**src/rtl/fpg8_pkg.sv**
```systemverilog
// -----------------------------------------------------------------------------
// fpg8_pkg
// Shared definitions for the fpg8 datapath blocks.
//   WORD_W     : native bus / ALU operand width
//   y_state_e  : occupancy state of the Y operand buffer (EMPTY, ONE, TWO)
// -----------------------------------------------------------------------------
package fpg8_pkg;

  localparam int WORD_W = 16;

  typedef enum logic [1:0] {
    EMPTY = 2'd0,
    ONE   = 2'd1,
    TWO   = 2'd2
  } y_state_e;

endpackage

```
**src/rtl/y_operand_buffer.sv**
```systemverilog
// -----------------------------------------------------------------------------
// y_operand_buffer
// Two-entry operand FIFO between the shared data bus and the ALU Y input.
// Y1 is the head (presented to the ALU), Y2 the tail. Overflow (capture while
// full) and underflow (take while empty) raise a sticky error flag.
//
// Ports:
//   clk        : clock, all state changes on rising edge
//   reset      : asynchronous, active-low reset
//   from_bus   : bus value, captured when Y_in=1
//   Y_in       : capture request
//   Y_take     : ALU consumes head operand
//   Y_clr      : synchronous flush (highest priority), also clears Y_err
//   to_ALU     : head operand, 0 when empty
//   Y_valid    : head operand present
//   Y_full     : both entries occupied
//   Y_err      : sticky overflow/underflow flag
//   REG_OUT_Y1 : raw Y1 register (only with Y_OPERAND_DEBUG_EN defined)
//   REG_OUT_Y2 : raw Y2 register (only with Y_OPERAND_DEBUG_EN defined)
//
// Build option: define Y_OPERAND_DEBUG_EN to expose the raw entry registers.
// -----------------------------------------------------------------------------
module y_operand_buffer
  import fpg8_pkg::*;
#(
  parameter int WIDTH = WORD_W
) (
  input  logic             clk,
  input  logic             reset,
  input  logic [WIDTH-1:0] from_bus,
  input  logic             Y_in,
  input  logic             Y_take,
  input  logic             Y_clr,
  output logic [WIDTH-1:0] to_ALU,
  output logic             Y_valid,
  output logic             Y_full,
  output logic             Y_err
`ifdef Y_OPERAND_DEBUG_EN
  ,
  output logic [WIDTH-1:0] REG_OUT_Y1,
  output logic [WIDTH-1:0] REG_OUT_Y2
`endif
);

  y_state_e         state_q, state_d;
  logic [WIDTH-1:0] y1_q, y1_d;
  logic [WIDTH-1:0] y2_q, y2_d;
  logic             err_q, err_d;

  always_ff @(posedge clk or negedge reset) begin
    if (!reset) begin
      state_q <= EMPTY;
      y1_q    <= '0;
      y2_q    <= '0;
      err_q   <= 1'b0;
    end else begin
      state_q <= state_d;
      y1_q    <= y1_d;
      y2_q    <= y2_d;
      err_q   <= err_d;
    end
  end

  always_comb begin
    state_d = state_q;
    y1_d    = y1_q;
    y2_d    = y2_q;
    err_d   = err_q;
    if (Y_clr) begin
      state_d = EMPTY;
      y1_d    = '0;
      y2_d    = '0;
      err_d   = 1'b0;
    end else begin
      case (state_q)
        EMPTY: begin
          // A simultaneous take is satisfied by nothing yet, but the capture
          // still lands; only a lone take is an underflow.
          if (Y_in) begin
            y1_d    = from_bus;
            state_d = ONE;
          end else if (Y_take) begin
            err_d = 1'b1;
          end
        end
        ONE: begin
          if (Y_in && Y_take) begin
            // Head consumed and replaced in the same cycle.
            y1_d = from_bus;
          end else if (Y_in) begin
            y2_d    = from_bus;
            state_d = TWO;
          end else if (Y_take) begin
            state_d = EMPTY;
          end
        end
        TWO: begin
          if (Y_take) begin
            y1_d = y2_q;
            if (Y_in) begin
              y2_d = from_bus;
            end else begin
              state_d = ONE;
            end
          end else if (Y_in) begin
            // Overflow: incoming word is dropped, entries left intact.
            err_d = 1'b1;
          end
        end
        default: state_d = EMPTY;
      endcase
    end
  end

  // Y1 may hold a stale word after draining to EMPTY, so the output is gated
  // by the registered state rather than relying on Y1 being cleared.
  assign Y_valid = (state_q == ONE) || (state_q == TWO);
  assign Y_full  = (state_q == TWO);
  assign to_ALU  = Y_valid ? y1_q : '0;
  assign Y_err   = err_q;

`ifdef Y_OPERAND_DEBUG_EN
  assign REG_OUT_Y1 = y1_q;
  assign REG_OUT_Y2 = y2_q;
`endif

endmodule

```
**config.mk**
```make
export PLATFORM = asap7
export DESIGN_NAME = y_operand_buffer
export DESIGN_NICKNAME = d
export VERILOG_FILES = /design/src/rtl/fpg8_pkg.sv /design/src/rtl/y_operand_buffer.sv
export SDC_FILE = /design/constraint.sdc
export NUM_CORES = 1
export LEC_CHECK = 0
export ABC_CLOCK_PERIOD_IN_PS = 560
export BUFFER_PORTS_ARGS = -buffer_cell BUFx2_ASAP7_75t_R
export CAP_MARGIN = 10
export CORE_MARGIN = 1
export CORE_UTILIZATION = 40
export CORNER = TC
export CTS_CLUSTER_SIZE = 14
export DETAILED_ROUTE_END_ITERATION = 10
export GPL_TIMING_DRIVEN = 0
export HOLD_SLACK_MARGIN = 10.0
export PLACE_DENSITY_LB_ADDON = 0.1
export SETUP_SLACK_MARGIN = 40.0
export SLEW_MARGIN = 20
export SYNTH_ARGS = -nofsm -noshare
export SYNTH_HDL_FRONTEND = slang
export SYNTH_SLANG_ARGS = --single-unit
```
**constraint.sdc**
```tcl
# times in ps, capacitances in fF
create_clock -name clk -period 560 [get_ports clk]
set_clock_uncertainty 10 [all_clocks]
set_input_delay 140 -clock clk [delete_from_list [all_inputs] [get_ports clk]]
set_output_delay 140 -clock clk [all_outputs]
set_load 2 [all_outputs]
```
**asap7_excerpts/config.mk**
```make
# Excerpt of asap7/config.mk
# A value set with ?= is a default, which the design's own settings replace.
export DONT_USE_CELLS          = *x1p*_ASAP7* *xp*_ASAP7*
export DONT_USE_CELLS          += SDF* ICG*
export IO_PLACER_H             ?= M4
export IO_PLACER_V             ?= M5
export PLACE_DENSITY ?= 0.60
export MIN_ROUTING_LAYER       ?= M2
export MIN_CLK_ROUTING_LAYER   ?= M4
export MAX_ROUTING_LAYER       ?= M7
```
**asap7_excerpts/tech.lef**
```lef
# Excerpt of asap7/lef/asap7_tech_1x_201209.lef
LAYER M1
  TYPE ROUTING ;
  DIRECTION VERTICAL ;
  PITCH 0.036 ;
  WIDTH 0.018 ;
END M1
LAYER M2
  TYPE ROUTING ;
  DIRECTION HORIZONTAL ;
  WIDTH 0.018 ;
  PITCH 0.045 0.036 ;
END M2
LAYER M3
  TYPE ROUTING ;
  DIRECTION VERTICAL ;
  PITCH 0.036 ;
  WIDTH 0.018 ;
END M3
LAYER M4
  TYPE ROUTING ;
  DIRECTION HORIZONTAL ;
  PITCH 0.048 ;
  WIDTH 0.024 ;
END M4
LAYER M5
  TYPE ROUTING ;
  DIRECTION VERTICAL ;
  PITCH 0.048 ;
  WIDTH 0.024 ;
END M5
LAYER M6
  TYPE ROUTING ;
  DIRECTION HORIZONTAL ;
  PITCH 0.064 ;
  WIDTH 0.032 ;
END M6
LAYER M7
  TYPE ROUTING ;
  DIRECTION VERTICAL ;
  PITCH 0.064 ;
  WIDTH 0.032 ;
  TYPE ROUTING ;
  DIRECTION VERTICAL ;
END M7
# Excerpt of asap7/lef/asap7sc7p5t_28_R_1x_220121a.lef
SITE asap7sc7p5t
  CLASS CORE ;
  SIZE 0.054 BY 0.270 ;
END asap7sc7p5t
```
**asap7_excerpts/setRC.tcl**
```tcl
# Excerpt of asap7/setRC.tcl
# Resistance in kohm and capacitance in fF, per um of wire. Final timing uses extracted values instead.
set_layer_rc -layer M2 -resistance 4.62311E-02 -capacitance 1.84542E-01
set_layer_rc -layer M3 -resistance 3.63251E-02 -capacitance 1.53955E-01
set_layer_rc -layer M4 -resistance 2.03083E-02 -capacitance 1.89434E-01
set_layer_rc -layer M5 -resistance 1.93005E-02 -capacitance 1.71593E-01
set_layer_rc -layer M6 -resistance 1.18619E-02 -capacitance 1.76146E-01
set_layer_rc -layer M7 -resistance 1.25311E-02 -capacitance 1.47030E-01
set_wire_rc -signal -resistance 3.23151E-02 -capacitance 1.73323E-01
set_wire_rc -clock -resistance 5.13971E-02 -capacitance 1.44549E-01
```
**asap7_excerpts/cells.lib**
```liberty
/* Parts of the Liberty data used for synthesis and timing (excerpt, values as in the source). It
   holds, for a selection of cell families, the type with the most instances after synthesis of run
   1. It also covers part of the worst setup path after layout of run 1. Some of that path's arcs
   have their delay table, in full. Where several tables fit an arc's edges, the slowest sets its
   delay; tables that set no delay on this path are left out. The other tables are samples, cut to
   their first index points. Units and nominal conditions, the same in each file, are given once.
   Everything else is left out. */
/* asap7/lib/NLDM/asap7sc7p5t_INVBUF_RVT_TT_nldm_220122.lib.gz */
library (asap7sc7p5t_INVBUF_RVT_TT_nldm_211120) {
  delay_model : table_lookup;
  capacitive_load_unit (1,ff);
  leakage_power_unit : "1pW";
  time_unit : "1ps";
  voltage_unit : "1V";
  input_threshold_pct_fall : 50;
  input_threshold_pct_rise : 50;
  nom_temperature : 25;
  nom_voltage : 0.7;
  output_threshold_pct_fall : 50;
  output_threshold_pct_rise : 50;
  slew_lower_threshold_pct_fall : 10;
  slew_lower_threshold_pct_rise : 10;
  slew_upper_threshold_pct_fall : 90;
  slew_upper_threshold_pct_rise : 90;
  operating_conditions (PVT_0P7V_25C) {
    process : 1;
    temperature : 25;
    voltage : 0.7;
  }
  lu_table_template (delay_template_7x7_x1) {
    variable_1 : input_net_transition;
    variable_2 : total_output_net_capacitance;
  }
  cell (BUFx2_ASAP7_75t_R) {
    area : 0.0729;
    pin (Y) {
      direction : output;
      function : "A";
      max_capacitance : 92.16;
      timing () {
        related_pin : "A";
        timing_sense : positive_unate;
        timing_type : combinational;
        cell_fall (delay_template_7x7_x1) {
          index_1 ("5, 10, 20, 40, 80, 160, 320");
          index_2 ("1.44, 2.88, 5.76, 11.52, 23.04, 46.08, 92.16");
          values ( \
            "18.469, 21.5177, 26.7805, 36.4587, 55.2937, 92.8053, 167.651", \
            "20.1543, 23.2247, 28.4881, 38.1668, 57.0363, 94.5265, 169.396", \
            "23.8343, 26.8191, 32.0155, 41.7962, 60.6564, 98.2173, 173.081", \
            "30.2713, 33.4216, 38.7057, 48.4234, 67.1997, 104.667, 179.54", \
            "39.1506, 42.5447, 48.1008, 57.9234, 76.8625, 114.324, 189.127", \
            "51.4428, 55.2048, 61.1634, 71.2342, 90.1515, 127.804, 202.553", \
            "67.8243, 72.1925, 78.8022, 89.4095, 108.375, 145.638, 220.33" \
          );
        }
      }
    }
    pin (A) {
      direction : input;
      capacitance : 0.534279;
      rise_capacitance : 0.534279;
      fall_capacitance : 0.53423;
    }
  }
}
/* asap7/lib/NLDM/asap7sc7p5t_OA_RVT_TT_nldm_211120.lib.gz */
library (asap7sc7p5t_OA_RVT_TT_nldm_211120) {
  cell (OAI21x1_ASAP7_75t_R) {
    area : 0.11664;
    leakage_power () {
      value : 140.085;
    }
    pin (Y) {
      direction : output;
      function : "(!A1 * !A2) + (!B)";
      max_capacitance : 46.08;
    }
    pin (A1) {
      direction : input;
      capacitance : 1.1124;
      rise_capacitance : 1.1124;
      fall_capacitance : 1.09705;
    }
    pin (A2) {
      direction : input;
      capacitance : 0.952497;
      rise_capacitance : 0.952497;
      fall_capacitance : 0.952422;
    }
    pin (B) {
      direction : input;
      capacitance : 1.25069;
      rise_capacitance : 1.24855;
      fall_capacitance : 1.25069;
    }
  }
}
/* asap7/lib/NLDM/asap7sc7p5t_SEQ_RVT_TT_nldm_220123.lib */
library (asap7sc7p5t_SEQ_RVT_TT_nldm_220123) {
  power_lut_template (passive_power_template_7x1) {
    variable_1 : input_transition_time;
  }
  cell (DFFASRHQNx1_ASAP7_75t_R) {
    area : 0.37908;
    leakage_power () {
      value : 288.555;
    }
    pin (QN) {
      direction : output;
      function : "IQN";
      max_capacitance : 46.08;
    }
    pin (CLK) {
      direction : input;
      capacitance : 0.462899;
      rise_capacitance : 0.462899;
      fall_capacitance : 0.461096;
      internal_power () {
        when : "(!D * !RESETN * !SETN * !QN)";
        rise_power (passive_power_template_7x1) {
          index_1 ("5, 10, 20");
          values ( \
            "0.267014, 0.264108, 0.259228" \
          );
        }
      }
    }
    pin (D) {
      direction : input;
      capacitance : 0.561679;
      rise_capacitance : 0.561679;
      fall_capacitance : 0.558755;
    }
    pin (RESETN) {
      direction : input;
      capacitance : 0.73979;
      rise_capacitance : 0.73979;
      fall_capacitance : 0.737324;
    }
    pin (SETN) {
      direction : input;
      capacitance : 1.07945;
      rise_capacitance : 1.07724;
      fall_capacitance : 1.07945;
    }
    ff (IQN,IQNN) {
      clear : "!SETN";
      clocked_on : "CLK";
      next_state : "!D";
      preset : "!RESETN";
    }
  }
}
/* asap7/lib/NLDM/asap7sc7p5t_SIMPLE_RVT_TT_nldm_211120.lib.gz */
library (asap7sc7p5t_SIMPLE_RVT_TT_nldm_211120) {
  lu_table_template (delay_template_7x7_x1) {
    variable_1 : input_net_transition;
    variable_2 : total_output_net_capacitance;
  }
  cell (NOR2x1_ASAP7_75t_R) {
    area : 0.08748;
    leakage_power () {
      value : 82.0628;
    }
    pin (Y) {
      direction : output;
      function : "(!A * !B)";
      max_capacitance : 46.08;
      timing () {
        related_pin : "B";
        timing_sense : negative_unate;
        timing_type : combinational;
        cell_rise (delay_template_7x7_x1) {
          index_1 ("5, 10, 20, 40, 80, 160, 320");
          index_2 ("0.72, 1.44, 2.88, 5.76, 11.52, 23.04, 46.08");
          values ( \
            "8.21993, 11.1629, 16.8677, 28.0452, 50.4656, 95.2178, 184.709", \
            "9.71345, 12.7294, 18.3724, 29.6078, 52.0548, 96.8005, 186.4", \
            "12.2779, 15.8252, 21.623, 32.8967, 55.2697, 99.886, 189.438", \
            "15.6756, 20.4139, 27.8606, 39.4473, 61.8779, 106.531, 195.971", \
            "19.9003, 26.358, 36.3008, 51.8688, 75.5422, 120.47, 208.914", \
            "25.2662, 33.8815, 47.4124, 68.0857, 99.8104, 147.629, 237.408", \
            "31.9081, 43.0836, 61.2083, 89.1961, 132.093, 195.567, 292.277" \
          );
        }
      }
    }
    pin (A) {
      direction : input;
      capacitance : 1.00136;
      rise_capacitance : 0.963743;
      fall_capacitance : 1.00136;
    }
    pin (B) {
      direction : input;
      capacitance : 1.01718;
      rise_capacitance : 1.01718;
      fall_capacitance : 1.01471;
    }
  }
  cell (XNOR2x2_ASAP7_75t_R) {
    area : 0.16038;
    pin (Y) {
      direction : output;
      function : "(A * B) + (!A * !B)";
      max_capacitance : 92.16;
      timing () {
        related_pin : "A";
        timing_sense : negative_unate;
        timing_type : combinational;
        when : "!B";
        cell_fall (delay_template_7x7_x1) {
          index_1 ("5, 10, 20, 40, 80, 160, 320");
          index_2 ("1.44, 2.88, 5.76, 11.52, 23.04, 46.08, 92.16");
          values ( \
            "33.7579, 37.3899, 43.3129, 53.5728, 72.7378, 110.312, 185.249", \
            "35.4331, 39.0641, 44.9863, 55.2455, 74.4097, 111.992, 186.924", \
            "38.5392, 42.1549, 48.0828, 58.3498, 77.499, 115.112, 190.009", \
            "43.2003, 46.8208, 52.7563, 63.0091, 82.1655, 119.729, 194.633", \
            "49.7252, 53.332, 59.2533, 69.5114, 88.6644, 126.248, 201.152", \
            "58.8622, 62.4794, 68.371, 78.6378, 97.7908, 135.354, 210.265", \
            "71.2935, 74.9309, 80.8722, 91.1712, 110.349, 147.915, 223.079" \
          );
        }
      }
    }
    pin (A) {
      direction : input;
      capacitance : 0.972655;
      rise_capacitance : 0.968393;
      fall_capacitance : 0.972655;
    }
    pin (B) {
      direction : input;
      capacitance : 0.940348;
      rise_capacitance : 0.940348;
      fall_capacitance : 0.83577;
    }
  }
}
```
== The excerpt's cells in the synthesized netlist of run 1 ==
{| class="wikitable"
|+ Cells by type
! cell !! count !! total area (sq um)
|-
| DFFASRHQNx1 || 35 || 13.268
|-
| OAI21x1 || 33 || 3.849
|-
| NOR2x1 || 32 || 2.799
|-
| BUFx2 || 19 || 1.385
|-
| XNOR2x2 || 1 || 0.160
|-
| types not in the excerpt (20) || 113 || 11.649
|-
| all cells || 233 || 33.111
|}

== Cell delays on the worst setup path of the routed design of run 1 ==
With extracted wires. A load is pins plus wire; the timer also models wire resistance, so a delay can differ from the table's value at that load.

* Path type: reg-to-output
* Launch clock arrival: 52.9 ps

{| class="wikitable"
|+ Arc by arc
! cell !! timing arc !! edges !! input wire delay (ps) !! input slew (ps) !! load (fF) !! cell delay (ps)
|-
| DFFASRHQNx1 || CLK to QN || rise to rise || 0.0 || 34.5 || 1.19 || 63.8
|-
| BUFx2 || A to Y || rise to rise || 0.0 || 23.5 || 6.86 || 34.4
|-
| XNOR2x2 || A to Y || rise to fall || 0.6 || 35.0 || 8.97 || 56.1
|-
| BUFx2 || A to Y || fall to fall || 2.2 || 40.5 || 10.53 || 46.0
|-
| NOR2x1 || B to Y || fall to rise || 2.0 || 43.3 || 0.59 || 15.2
|-
| BUFx2 || A to Y || rise to rise || 0.0 || 18.0 || 2.14 || 23.1
|}

* Data arrival time: 296.6 ps
* Required time: 410.0 ps
* Setup slack: 113.4 ps

==> results of run 1 <==
power by group through the flow:
stage / Clock [mW] / Combinational, mW / Sequential [mW]
after floorplan: 0 / 0.0286 / 0.0547
final: 0.0473 / 0.0383 / 0.0535
after CTS: 0.0483 / 0.0385 / 0.0536
after global routing: 0.0501 / 0.0406 / 0.0537
after detailed placement: 0 / 0.0384 / 0.0552
after global placement: 0 / 0.0383 / 0.0552
routing by layer:
| layer | part of all wire, % | up-vias | wire (um) |
|---|---|---|---|
| M1 | - | 950 | - |
| M2 | 41 | 1325 | 281 |
| M3 | 45 | 133 | 308 |
| M4 | 9.7 | 25 | 66 |
| M5 | 3.4 | 0 | 23 |
| M6 | 0 | 0 | 0 |
| M7 | 0 | - | 0 |
flip-flops by register name (all words and copies together) (netlist names):
signal	count
y2_q	16
y1_q	16
state_q	2
Y_err	1
logic make-up after synthesis:
logic type,Yosys count
flip-flops,35
AND/OR/NAND/NOR,78
AO/OA/AOI/OAI,88
XOR/XNOR,1
buffers and inverters,30
other,1
worst max-delay path, stage by stage (launching register included):
cell	delay, ps
DFFASRHQNx1	64
BUFx2	34
XNOR2x2	56
BUFx2	46
NOR2x1	15
BUFx2	23
Yosys cell counts:
library cell  number  share of area (%)
AND2x2            20                5.3
AND3x1             3               0.79
AND3x2             1               0.31
AO21x1            16                4.2
AO221x1           16                7.0
AOI21x1            1               0.35
BUFx12f            1               0.79
BUFx2             19                4.2
BUFx3              1               0.26
BUFx4f             1               0.35
BUFx6f             1               0.44
DFFASRHQNx1       35                 40
INVx1              5               0.66
INVx2              2               0.35
NAND2x1            1               0.26
NAND3x2            1               0.88
NOR2x1            32                8.5
NOR2x2             1               0.44
OA211x2           16                5.6
OA21x2             6                1.8
OAI21x1           33                 12
OR3x1             17                4.5
OR3x2              2               0.62
TIEHIx1            1               0.13
XNOR2x2            1               0.48
stage by stage:
step                      cell area, um^2  hold slack, ps  utilization (%)  power, mW
after floorplan                      34.6            46.7                -     0.0833
after global placement               39.3            48.3             48.6     0.0935
after detailed placement             39.3            48.8             48.6     0.0936
after CTS                            40.1            46.7             49.6      0.140
after global routing                 40.1            47.6             49.6      0.144
final                                40.1            46.0             49.6      0.139
worst min path at each step:
| stage | start | end | cells after the start |
|---|---|---|---|
| after floorplan | y1_q[5] | y1_q[5] | 1 |
| after global placement | y1_q[13] | y1_q[13] | 1 |
| after detailed placement | y1_q[13] | y1_q[13] | 1 |
| after CTS | y1_q[13] | y1_q[13] | 1 |
| after global routing | y1_q[1] | y1_q[1] | 1 |
| final | y1_q[0] | y1_q[0] | 1 |
final cells by class:
type	instances	area, um^2	area share (%)
buffer	23	2.00	4.98
clock inverter	1	0.0875	0.218
tap	66	1.92	4.80
clock buffer	7	0.714	1.78
timing repair buffer	38	2.77	6.91
inverter	7	0.335	0.836
tie	35	1.53	3.82
sequential	35	13.3	33.1
multi-input combinational	167	17.5	43.6
==> impl_metrics.tcl, run 1 <==
set metrics [dict create \
    min-delay-path-class "register to register" \
    number_of_register_bits_inferred_by_synthesis 35 \
    syn_inst 233 \
    timing.slew.headroom_pct 50.9 \
    path_clk_slew_ps 35 \
    synth.yosys.seq_area_share_pct 40.1 \
    mostFrequentLayoutCell "BUFx2" \
    synth-xor-area-share_pct 0.484 \
    global_route.peak_usage_layer "M2" \
    synth_warnings 1 \
    tritoncts "done" \
    clockPowerShare_pct 34.0 \
    basic_gate_share_of_the_synthesized_area_counting_and_or_nand_and_nor_cells_pct 21.5 \
    port-buffer-count 38 \
    r2r_end "y2_q[14]" \
    cts_resized 0 \
    net-switching-power_mw 0.0521 \
    peakVddDrop_mv 0.836 \
    library_cell_used_as_clock_root_buffer "BUFx2" \
    worstPathMaxFanout 10 \
    setup_ws_ps 113 \
    die-width_um 11.1 \
    crit_required_ps 410 \
    power_switching_share_pct 37.4 \
    critPathLaunchType "register" \
    postRouteWirelength_um 680 \
    p_per_area_nw_per_um2 3470 \
    final-max-slew-violation-count 0 \
    fillerInstances 472 \
    ff2ff_setup_slack_ps 292 \
    cts_max_path_buffers 2 \
    clk-insertion-delay-late_ps 53 \
    lkg_pwr_nw 28.7 \
    cellInternalPower_mw 0.0870 \
    timing.setup.tns_ps 0 \
    grt_util_m2_pct 17.2 \
    netlist-cell-type-count 25 \
    setup-violations-final 0 \
    finalNetCount 333 \
    critical_path.endpoint_type "output port" \
    drt_first_pass_iters 4 \
    detailroute.via_count 2433 \
    cts_setup_buffers 0 \
    die_y_extent_um 11.1 \
    starting_density_of_the_core_pct 41.0 \
    worstPathArrival_ps 297 \
    critical_path.startpoint "state_q[1]" \
    clock.fmax_mhz 2240 \
    least_margin_pin_slew_ps 157 \
    grt_use_total_pct 7.05 \
    dpl_worst_slack_ps 176 \
    layout_common_cells "62 x BUFx2, 35 x DFFASRHQNx1, 35 x TIEHIx1" \
    grt_util_m3_pct 13.0 \
    max_capacitance_violation_total 0 \
    setup_repair_after_global_routing_missed_its_margin "no" \
    drive_above_1_share_pct 38.0 \
    clock-sinks 35 \
    drt-initial-drc-count 89 \
    sum_of_net_half_perimeters_after_detailed_placement_um 520 \
    hold_viol 0 \
    n_antenna_cell 0 \
    placer_s_final_routability_congestion_estimate 0.540 \
    overflow 0 \
    post_synth_instance_area_um2 33.1 \
    fin_cells 379 \
    finalWorstPathRequiredPeriod_ps 447 \
    ff2ff_path_depth 5 \
    hold_buf_count_cts 0 \
    placementRows 33 \
    drc_errors 0 \
    outcome "completed" \
    placed_cells_incl_taps 371 \
    synth_comb_area_leader "compound AO/OA/AOI/OAI gates" \
    synth_fa_ha_area_share_pct 0 \
    comb_power_share_pct 27.5 \
    share_seq_of_total_power_pct 38.4 \
    gr-usage-m4_pct 2.40 \
    grt_pass1_wl_mm 1.12 \
    synth_compound_area_share_pct 30.7 \
    layout-area-overhead-vs-synth_pct 21.1 \
    largest_net_degree_at_the_start_of_global_routing 36 \
    route.detailed.vias_per_inst 6.42 \
    route.detailed.wl_per_inst_um 1.79 \
    cts-buffers-inserted 5 \
    crit_type "register to output port" \
    die_area_um2 123 \
    number_of_global_route_vias_before_repair 2303 \
    top_level_ports 40 \
    drtAntennaViolNets 0 \
    finalCritPeriodShare_pct 79.7 \
    clock_tree.htree_level_count 2 \
    coreArea_um2 80.8 \
    critPathCapture "to_ALU[9]" \
    syn_avg_cell_area_um2 0.142 \
    crit-reg2reg-launch "state_q[1]" \
]
No activity file was read; power rests on OpenSTA's default activity.
==> run 2, diff against run 1 <==
--- a/config.mk
+++ b/config.mk
@@ -5,7 +5,7 @@
 export SDC_FILE = /design/constraint.sdc
 export NUM_CORES = 1
 export LEC_CHECK = 0
-export ABC_CLOCK_PERIOD_IN_PS = 560
+export ABC_CLOCK_PERIOD_IN_PS = 362
 export BUFFER_PORTS_ARGS = -buffer_cell BUFx2_ASAP7_75t_R
 export CAP_MARGIN = 10
 export CORE_MARGIN = 1
==> constraint.sdc (replaced) <==
# times in ps, capacitances in fF
create_clock -name clk -period 362 [get_ports clk]
set_clock_uncertainty 10 [all_clocks]
set_input_delay 90.5 -clock clk [delete_from_list [all_inputs] [get_ports clk]]
set_output_delay 90.5 -clock clk [all_outputs]
set_load 2 [all_outputs]
==> run 2 against run 1 <==
  * Sequential share of layout area decreased by 0.86 points
  * Count of clock-buffer cells in the layout unchanged
  * Final cell count increased by 1.1%
  * Design area increased by 2.7%
  * Critical path depth unchanged
  * Sequential power increased by 55%
  * Setup slack got worse by 96 ps
  * Hold slack about the same
  * Total power increased by 59%
  * Largest cell class unchanged
==> impl_metrics.tcl, run 2 (synthesis gave the netlist of run 1 again) <==
set metrics [dict create \
    crit_type "register to output port" \
    min-delay-path-class "register to register" \
    final-seq-area_um2 13.3 \
    cellInternalPower_mw 0.139 \
    library_cell_used_as_clock_root_buffer "BUFx2" \
    worstPathMaxFanout 7 \
    largestRegisters "y1_q: 16 flops, y2_q: 16 flops, state_q: 2 flops" \
    finalCritPeriodShare_pct 95.1 \
    finalNetCount 337 \
    least_margin_pin_slew_ps 156 \
    outcome "completed" \
    overflow 0 \
    cts-buffers-inserted 5 \
    crit_required_ps 262 \
    hold_buf_count_cts 0 \
    number_of_global_route_vias_before_repair 2317 \
    fin_worst_hold_slack_ps 46.0 \
    setup-violations-final 0 \
    starting_density_of_the_core_pct 41.0 \
    clock.fmax_mhz 2910 \
    port-buffer-count 38 \
    critPathLaunchType "register" \
    die_y_extent_um 11.1 \
    tritoncts "done" \
    largest_net_degree_at_the_start_of_global_routing 36 \
    fillerInstances 458 \
    dpl_worst_slack_ps 27.5 \
    critical_path.endpoint_type "output port" \
    grt_pass1_wl_mm 1.13 \
    p_per_area_nw_per_um2 5380 \
    setup_repair_after_global_routing_missed_its_margin "yes" \
    hold_viol 0 \
    layout_common_cells "43 x BUFx2, 35 x DFFASRHQNx1, 35 x TIEHIx1" \
    n_antenna_cell 0 \
    comb_power_share_pct 29.3 \
    share_seq_of_total_power_pct 37.4 \
    path_clk_slew_ps 35 \
    worstPathArrival_ps 244 \
    clock-sinks 35 \
    clock_tree.htree_level_count 2 \
    ff2ff_setup_slack_ps 72 \
    placementRows 33 \
    layout-area-overhead-vs-synth_pct 24.3 \
    route.detailed.vias_per_inst 6.36 \
    postRouteWirelength_um 686 \
    drtAntennaViolNets 0 \
    die-width_um 11.1 \
    die_area_um2 123 \
    placer_s_final_routability_congestion_estimate 0.540 \
    mostFrequentLayoutCell "BUFx2" \
    timing.slew.headroom_pct 51.1 \
    drive_above_1_share_pct 39.4 \
    net-switching-power_mw 0.0824 \
    final-max-slew-violation-count 0 \
    timing.setup.tns_ps 0 \
    route.detailed.wl_per_inst_um 1.79 \
    clockPowerShare_pct 33.2 \
    setup_ws_ps 17.9 \
    detailroute.via_count 2436 \
    cts_max_path_buffers 2 \
    lkg_pwr_nw 31.3 \
    multi_input_comb_area_um2 17.5 \
    finalWorstPathRequiredPeriod_ps 344 \
    sum_of_net_half_perimeters_after_detailed_placement_um 520 \
    drt_first_pass_iters 4 \
    grt_use_total_pct 7.13 \
    top_level_ports 40 \
    max_capacitance_violation_total 0 \
    peakVddDrop_mv 1.31 \
    clk-insertion-delay-late_ps 53 \
    drt-initial-drc-count 89 \
    power.total_mw 0.221 \
    coreArea_um2 80.8 \
    fin_util_pct 50.9 \
    drc_errors 0 \
    power_switching_share_pct 37.2 \
]
run 2: cell count changes in the layout (fill, tap and decap cells not counted), sizes merged:
cell and delta:
BUF +4
run 2: area by class of cell:
cell class / instances / area share [%]
Buffer: 23 / 5.21
Clock buffer: 7 / 1.74
Clock inverter: 1 / 0.213
Inverter: 7 / 0.886
Multi-Input combinational cell: 167 / 42.6
Sequential cell: 35 / 32.2
Tap cell: 66 / 4.68
Tie cell: 35 / 3.72
Timing Repair Buffer: 42 / 8.75
run 2: final timing paths:
kind	startpoint	end	depth (start not counted)
hold / removal	y1_q[1]	y1_q[1]	1
min in group asynchronous	reset	y1_q[12]	1
setup / recovery	state_q[1]	to_ALU[15]	5
max in group asynchronous	reset	y2_q[5]	1
setup reg to reg	state_q[0]	y1_q[3]	7
hold reg to reg	y1_q[1]	y1_q[1]	1
run 2: metal layers:
layer | GRT usage [%] | routed length [um] | vias to the layer above
M5 | 1.88 | 22 | 0
M7 | 0 | 0 | -
M4 | 2.43 | 59 | 22
M6 | 0 | 0 | 0
M3 | 13.3 | 318 | 120
M2 | 17.3 | 286 | 1336
M1 | - | - | 958
run 2: worst max-delay path, cell delays in order (launching register included):
cell and delay, ps:
DFFASRHQNx1 68, BUFx6f 21, XNOR2x2 43, BUFx6f 26, NOR2x1 11, BUFx3 20
run 2: power groups by stage:
stage | sequential [mW] | combinational [mW] | clock (mW)
5_1_grt | 0.0833 | 0.0685 | 0.0776
2_1_floorplan | 0.0847 | 0.0443 | 0
3_5_place_dp | 0.0854 | 0.0594 | 0
4_1_cts | 0.0829 | 0.0642 | 0.0747
3_3_place_gp | 0.0853 | 0.0592 | 0
6_report | 0.0829 | 0.0649 | 0.0736
run 2: repair_timing:
| action | 4_1_cts | 5_1_grt |
|---|---|---|
| pin swaps | 1 | 0 |
| gates cloned | 1 | 0 |
| gates resized for setup | 28 | 4 |
| setup endpoints to repair | 17 | 17 |
| setup buffers | 3 | 0 |
run 2: per-stage QoR:
step | instances | instance area (um^2)
finish | 383 | 41.2
global placement | 371 | 39.3
detailed placement | 371 | 39.3
floorplan | 267 | 34.6
global route | 383 | 41.2
CTS | 383 | 41.0
==> run 3, diff against run 2 <==
--- a/config.mk
+++ b/config.mk
@@ -8,8 +8,10 @@
 export ABC_CLOCK_PERIOD_IN_PS = 362
 export BUFFER_PORTS_ARGS = -buffer_cell BUFx2_ASAP7_75t_R
 export CAP_MARGIN = 10
+export CELL_PAD_IN_SITES_DETAIL_PLACEMENT = 2
+export CELL_PAD_IN_SITES_GLOBAL_PLACEMENT = 2
 export CORE_MARGIN = 1
-export CORE_UTILIZATION = 40
+export CORE_UTILIZATION = 35
 export CORNER = TC
 export CTS_CLUSTER_SIZE = 14
 export DETAILED_ROUTE_END_ITERATION = 10
==> run 3 against run 2 <==
  * Hold slack improved by 0.23 ps
  * Count of clock-buffer cells in the layout grew 1
  * Register-to-register slack worse by 3 ps
  * Sequential power rose by 0.6%
  * Global-route usage rose by 0.49 points
  * Utilization shrank 5.2 points
  * Flip-flop and latch count did not move
  * Combinational power is 4.5% higher
  * Die area increased by 12%
  * First-iteration DRC count fell by 21%
  * Clock power decreased by 5.7%
  * Critical path type unchanged
==> impl_metrics.tcl, run 3 (synthesis gave the netlist of run 1 again) <==
set metrics [dict create \
    outcome "completed" \
    worstPathMaxFanout 7 \
    hold_buf_count_cts 0 \
    starting_density_of_the_core_pct 36.2 \
    detailroute.via_count 2533 \
    max_capacitance_violation_total 0 \
    tritoncts "done" \
    placer_s_final_routability_congestion_estimate 0.538 \
    route.detailed.wl_per_inst_um 2.14 \
    p_per_area_nw_per_um2 5280 \
    overflow 0 \
    number_of_global_route_vias_before_repair 2517 \
    grt_pass1_wl_mm 1.31 \
    timing.slew.headroom_pct 49.7 \
    placementRows 35 \
    top_level_ports 40 \
    cts-buffers-inserted 5 \
    die_y_extent_um 11.7 \
    critPathLaunchType "register" \
    min-delay-path-class "register to register" \
    crit_type "register to output port" \
    clock-sinks 35 \
    layout-area-overhead-vs-synth_pct 26.2 \
    clk-insertion-delay-late_ps 53 \
    drtAntennaViolNets 0 \
    crit_required_ps 262 \
    drt_first_pass_iters 4 \
    timing.setup.tns_ps 0 \
    finalWorstPathRequiredPeriod_ps 348 \
    clock_tree.htree_level_count 2 \
    port-buffer-count 38 \
    dpl_worst_slack_ps 23.9 \
    drive_above_1_share_pct 41.0 \
    drc_errors 0 \
    ff2ff_setup_slack_ps 69 \
    setup_repair_after_global_routing_missed_its_margin "yes" \
    postRouteWirelength_um 828 \
    coreArea_um2 91.3 \
    crit_path_frequent_cell "BUFx6f" \
    worstPathBufferInverterCount 3 \
    finalNetCount 337 \
    n_antenna_cell 0 \
    route.detailed.vias_per_inst 6.55 \
    non_filler_cell_area_final_um2 41.8 \
    clock.fmax_mhz 2870 \
    mostFrequentLayoutCell "BUFx2" \
    path_clk_slew_ps 34 \
    critical_path.max_stage_delay_ps 70 \
    hold_viol 0 \
    die_area_um2 137 \
    sum_of_net_half_perimeters_after_detailed_placement_um 590 \
    cts_max_path_buffers 2 \
    final-max-slew-violation-count 0 \
    largestRegisters "y1_q: 16 flops, y2_q: 16 flops, state_q: 2 flops" \
    critPathTopFamily "buffers and inverters" \
    least_margin_pin_slew_ps 161 \
    grt_use_total_pct 7.62 \
    largest_net_degree_at_the_start_of_global_routing 36 \
    placement_stage_cell_area_um2 39.4 \
    setup_ws_ps 13.7 \
    worstPathArrival_ps 248 \
    peakVddDrop_mv 1.36 \
    drt-initial-drc-count 70 \
    layout_common_cells "45 x BUFx2, 35 x DFFASRHQNx1, 35 x TIEHIx1" \
    finalCritPeriodShare_pct 96.2 \
    lkg_pwr_nw 32.3 \
    die-width_um 11.7 \
    critical_path_cell_sequence "BUFx6f, XNOR2x2, BUFx6f, NOR2x1, BUFx3" \
    library_cell_used_as_clock_root_buffer "BUFx2" \
    critical_path.endpoint_type "output port" \
    critPathSlowestCell "DFFASRHQNx1" \
    setup-violations-final 0 \
]
==> run 3: changes by cell type in the layout (fill, tap and decap cells not counted) <==
cell    previous run  this run
BUFx8              2         0
BUFx2             43        45
NOR2x2             2         7
BUFx3             18        13
NOR2x1            31        26
BUFx6f             7        12
BUFx10             0         1
INVx4              1         0
==> run 3: layout make-up <==
cell class | instances | area [um^2]
inverter | 7 | 0.365
buffer | 23 | 2.14
sequential | 35 | 13.3
clock buffer | 8 | 0.714
timing repair buffer | 42 | 3.89
fill | 600 | 49.6
tie | 35 | 1.53
multi-input combinational | 167 | 17.8
tap | 70 | 2.04
==> run 3: metrics by stage <==
step | std cells | utilization [%] | power, mW | hold slack, ps
detailed placement | 375 | 43.1 | 0.146 | 48.9
global route | 387 | 45.7 | 0.229 | 48.1
CTS | 387 | 44.9 | 0.219 | 47.1
floorplan | 267 | - | 0.129 | 46.7
global placement | 375 | 43.1 | 0.145 | 48.5
finish | 387 | 45.7 | 0.221 | 46.2
==> run 3: metal layers <==
layer | vias up | track usage (%) | wire (um)
M7 | - | 0 | 0
M6 | 0 | 0 | 0
M5 | 0 | 1.92 | 22
M4 | 27 | 1.97 | 44
M3 | 94 | 15.6 | 413
M2 | 1455 | 17.5 | 348
M1 | 957 | - | -
==> run 3: power breakdown <==
part           internal (mW)  switching, mW  total, mW
clock                 0.0309         0.0385     0.0694
sequential            0.0777        0.00570     0.0834
combinational         0.0284         0.0394     0.0678
==> run 3: final timing paths <==
path / cells after the start / start / end
max reg2reg: 7 / state_q[0] / y1_q[3]
min reg2reg: 1 / y1_q[2] / y1_q[2]
min: 1 / y1_q[2] / y1_q[2]
max in group asynchronous: 1 / reset / y1_q[10]
max: 5 / state_q[1] / to_ALU[1]
min in group asynchronous: 1 / reset / state_q[0]
==> run 3: what timing repair did <==
| item | CTS | global route |
|---|---|---|
| setup buffers | 3 | 0 |
| endpoints found under the setup margin | 17 | 17 |
| cloned | 1 | 0 |
| pin swaps | 1 | 1 |
| resized for setup | 28 | 14 |
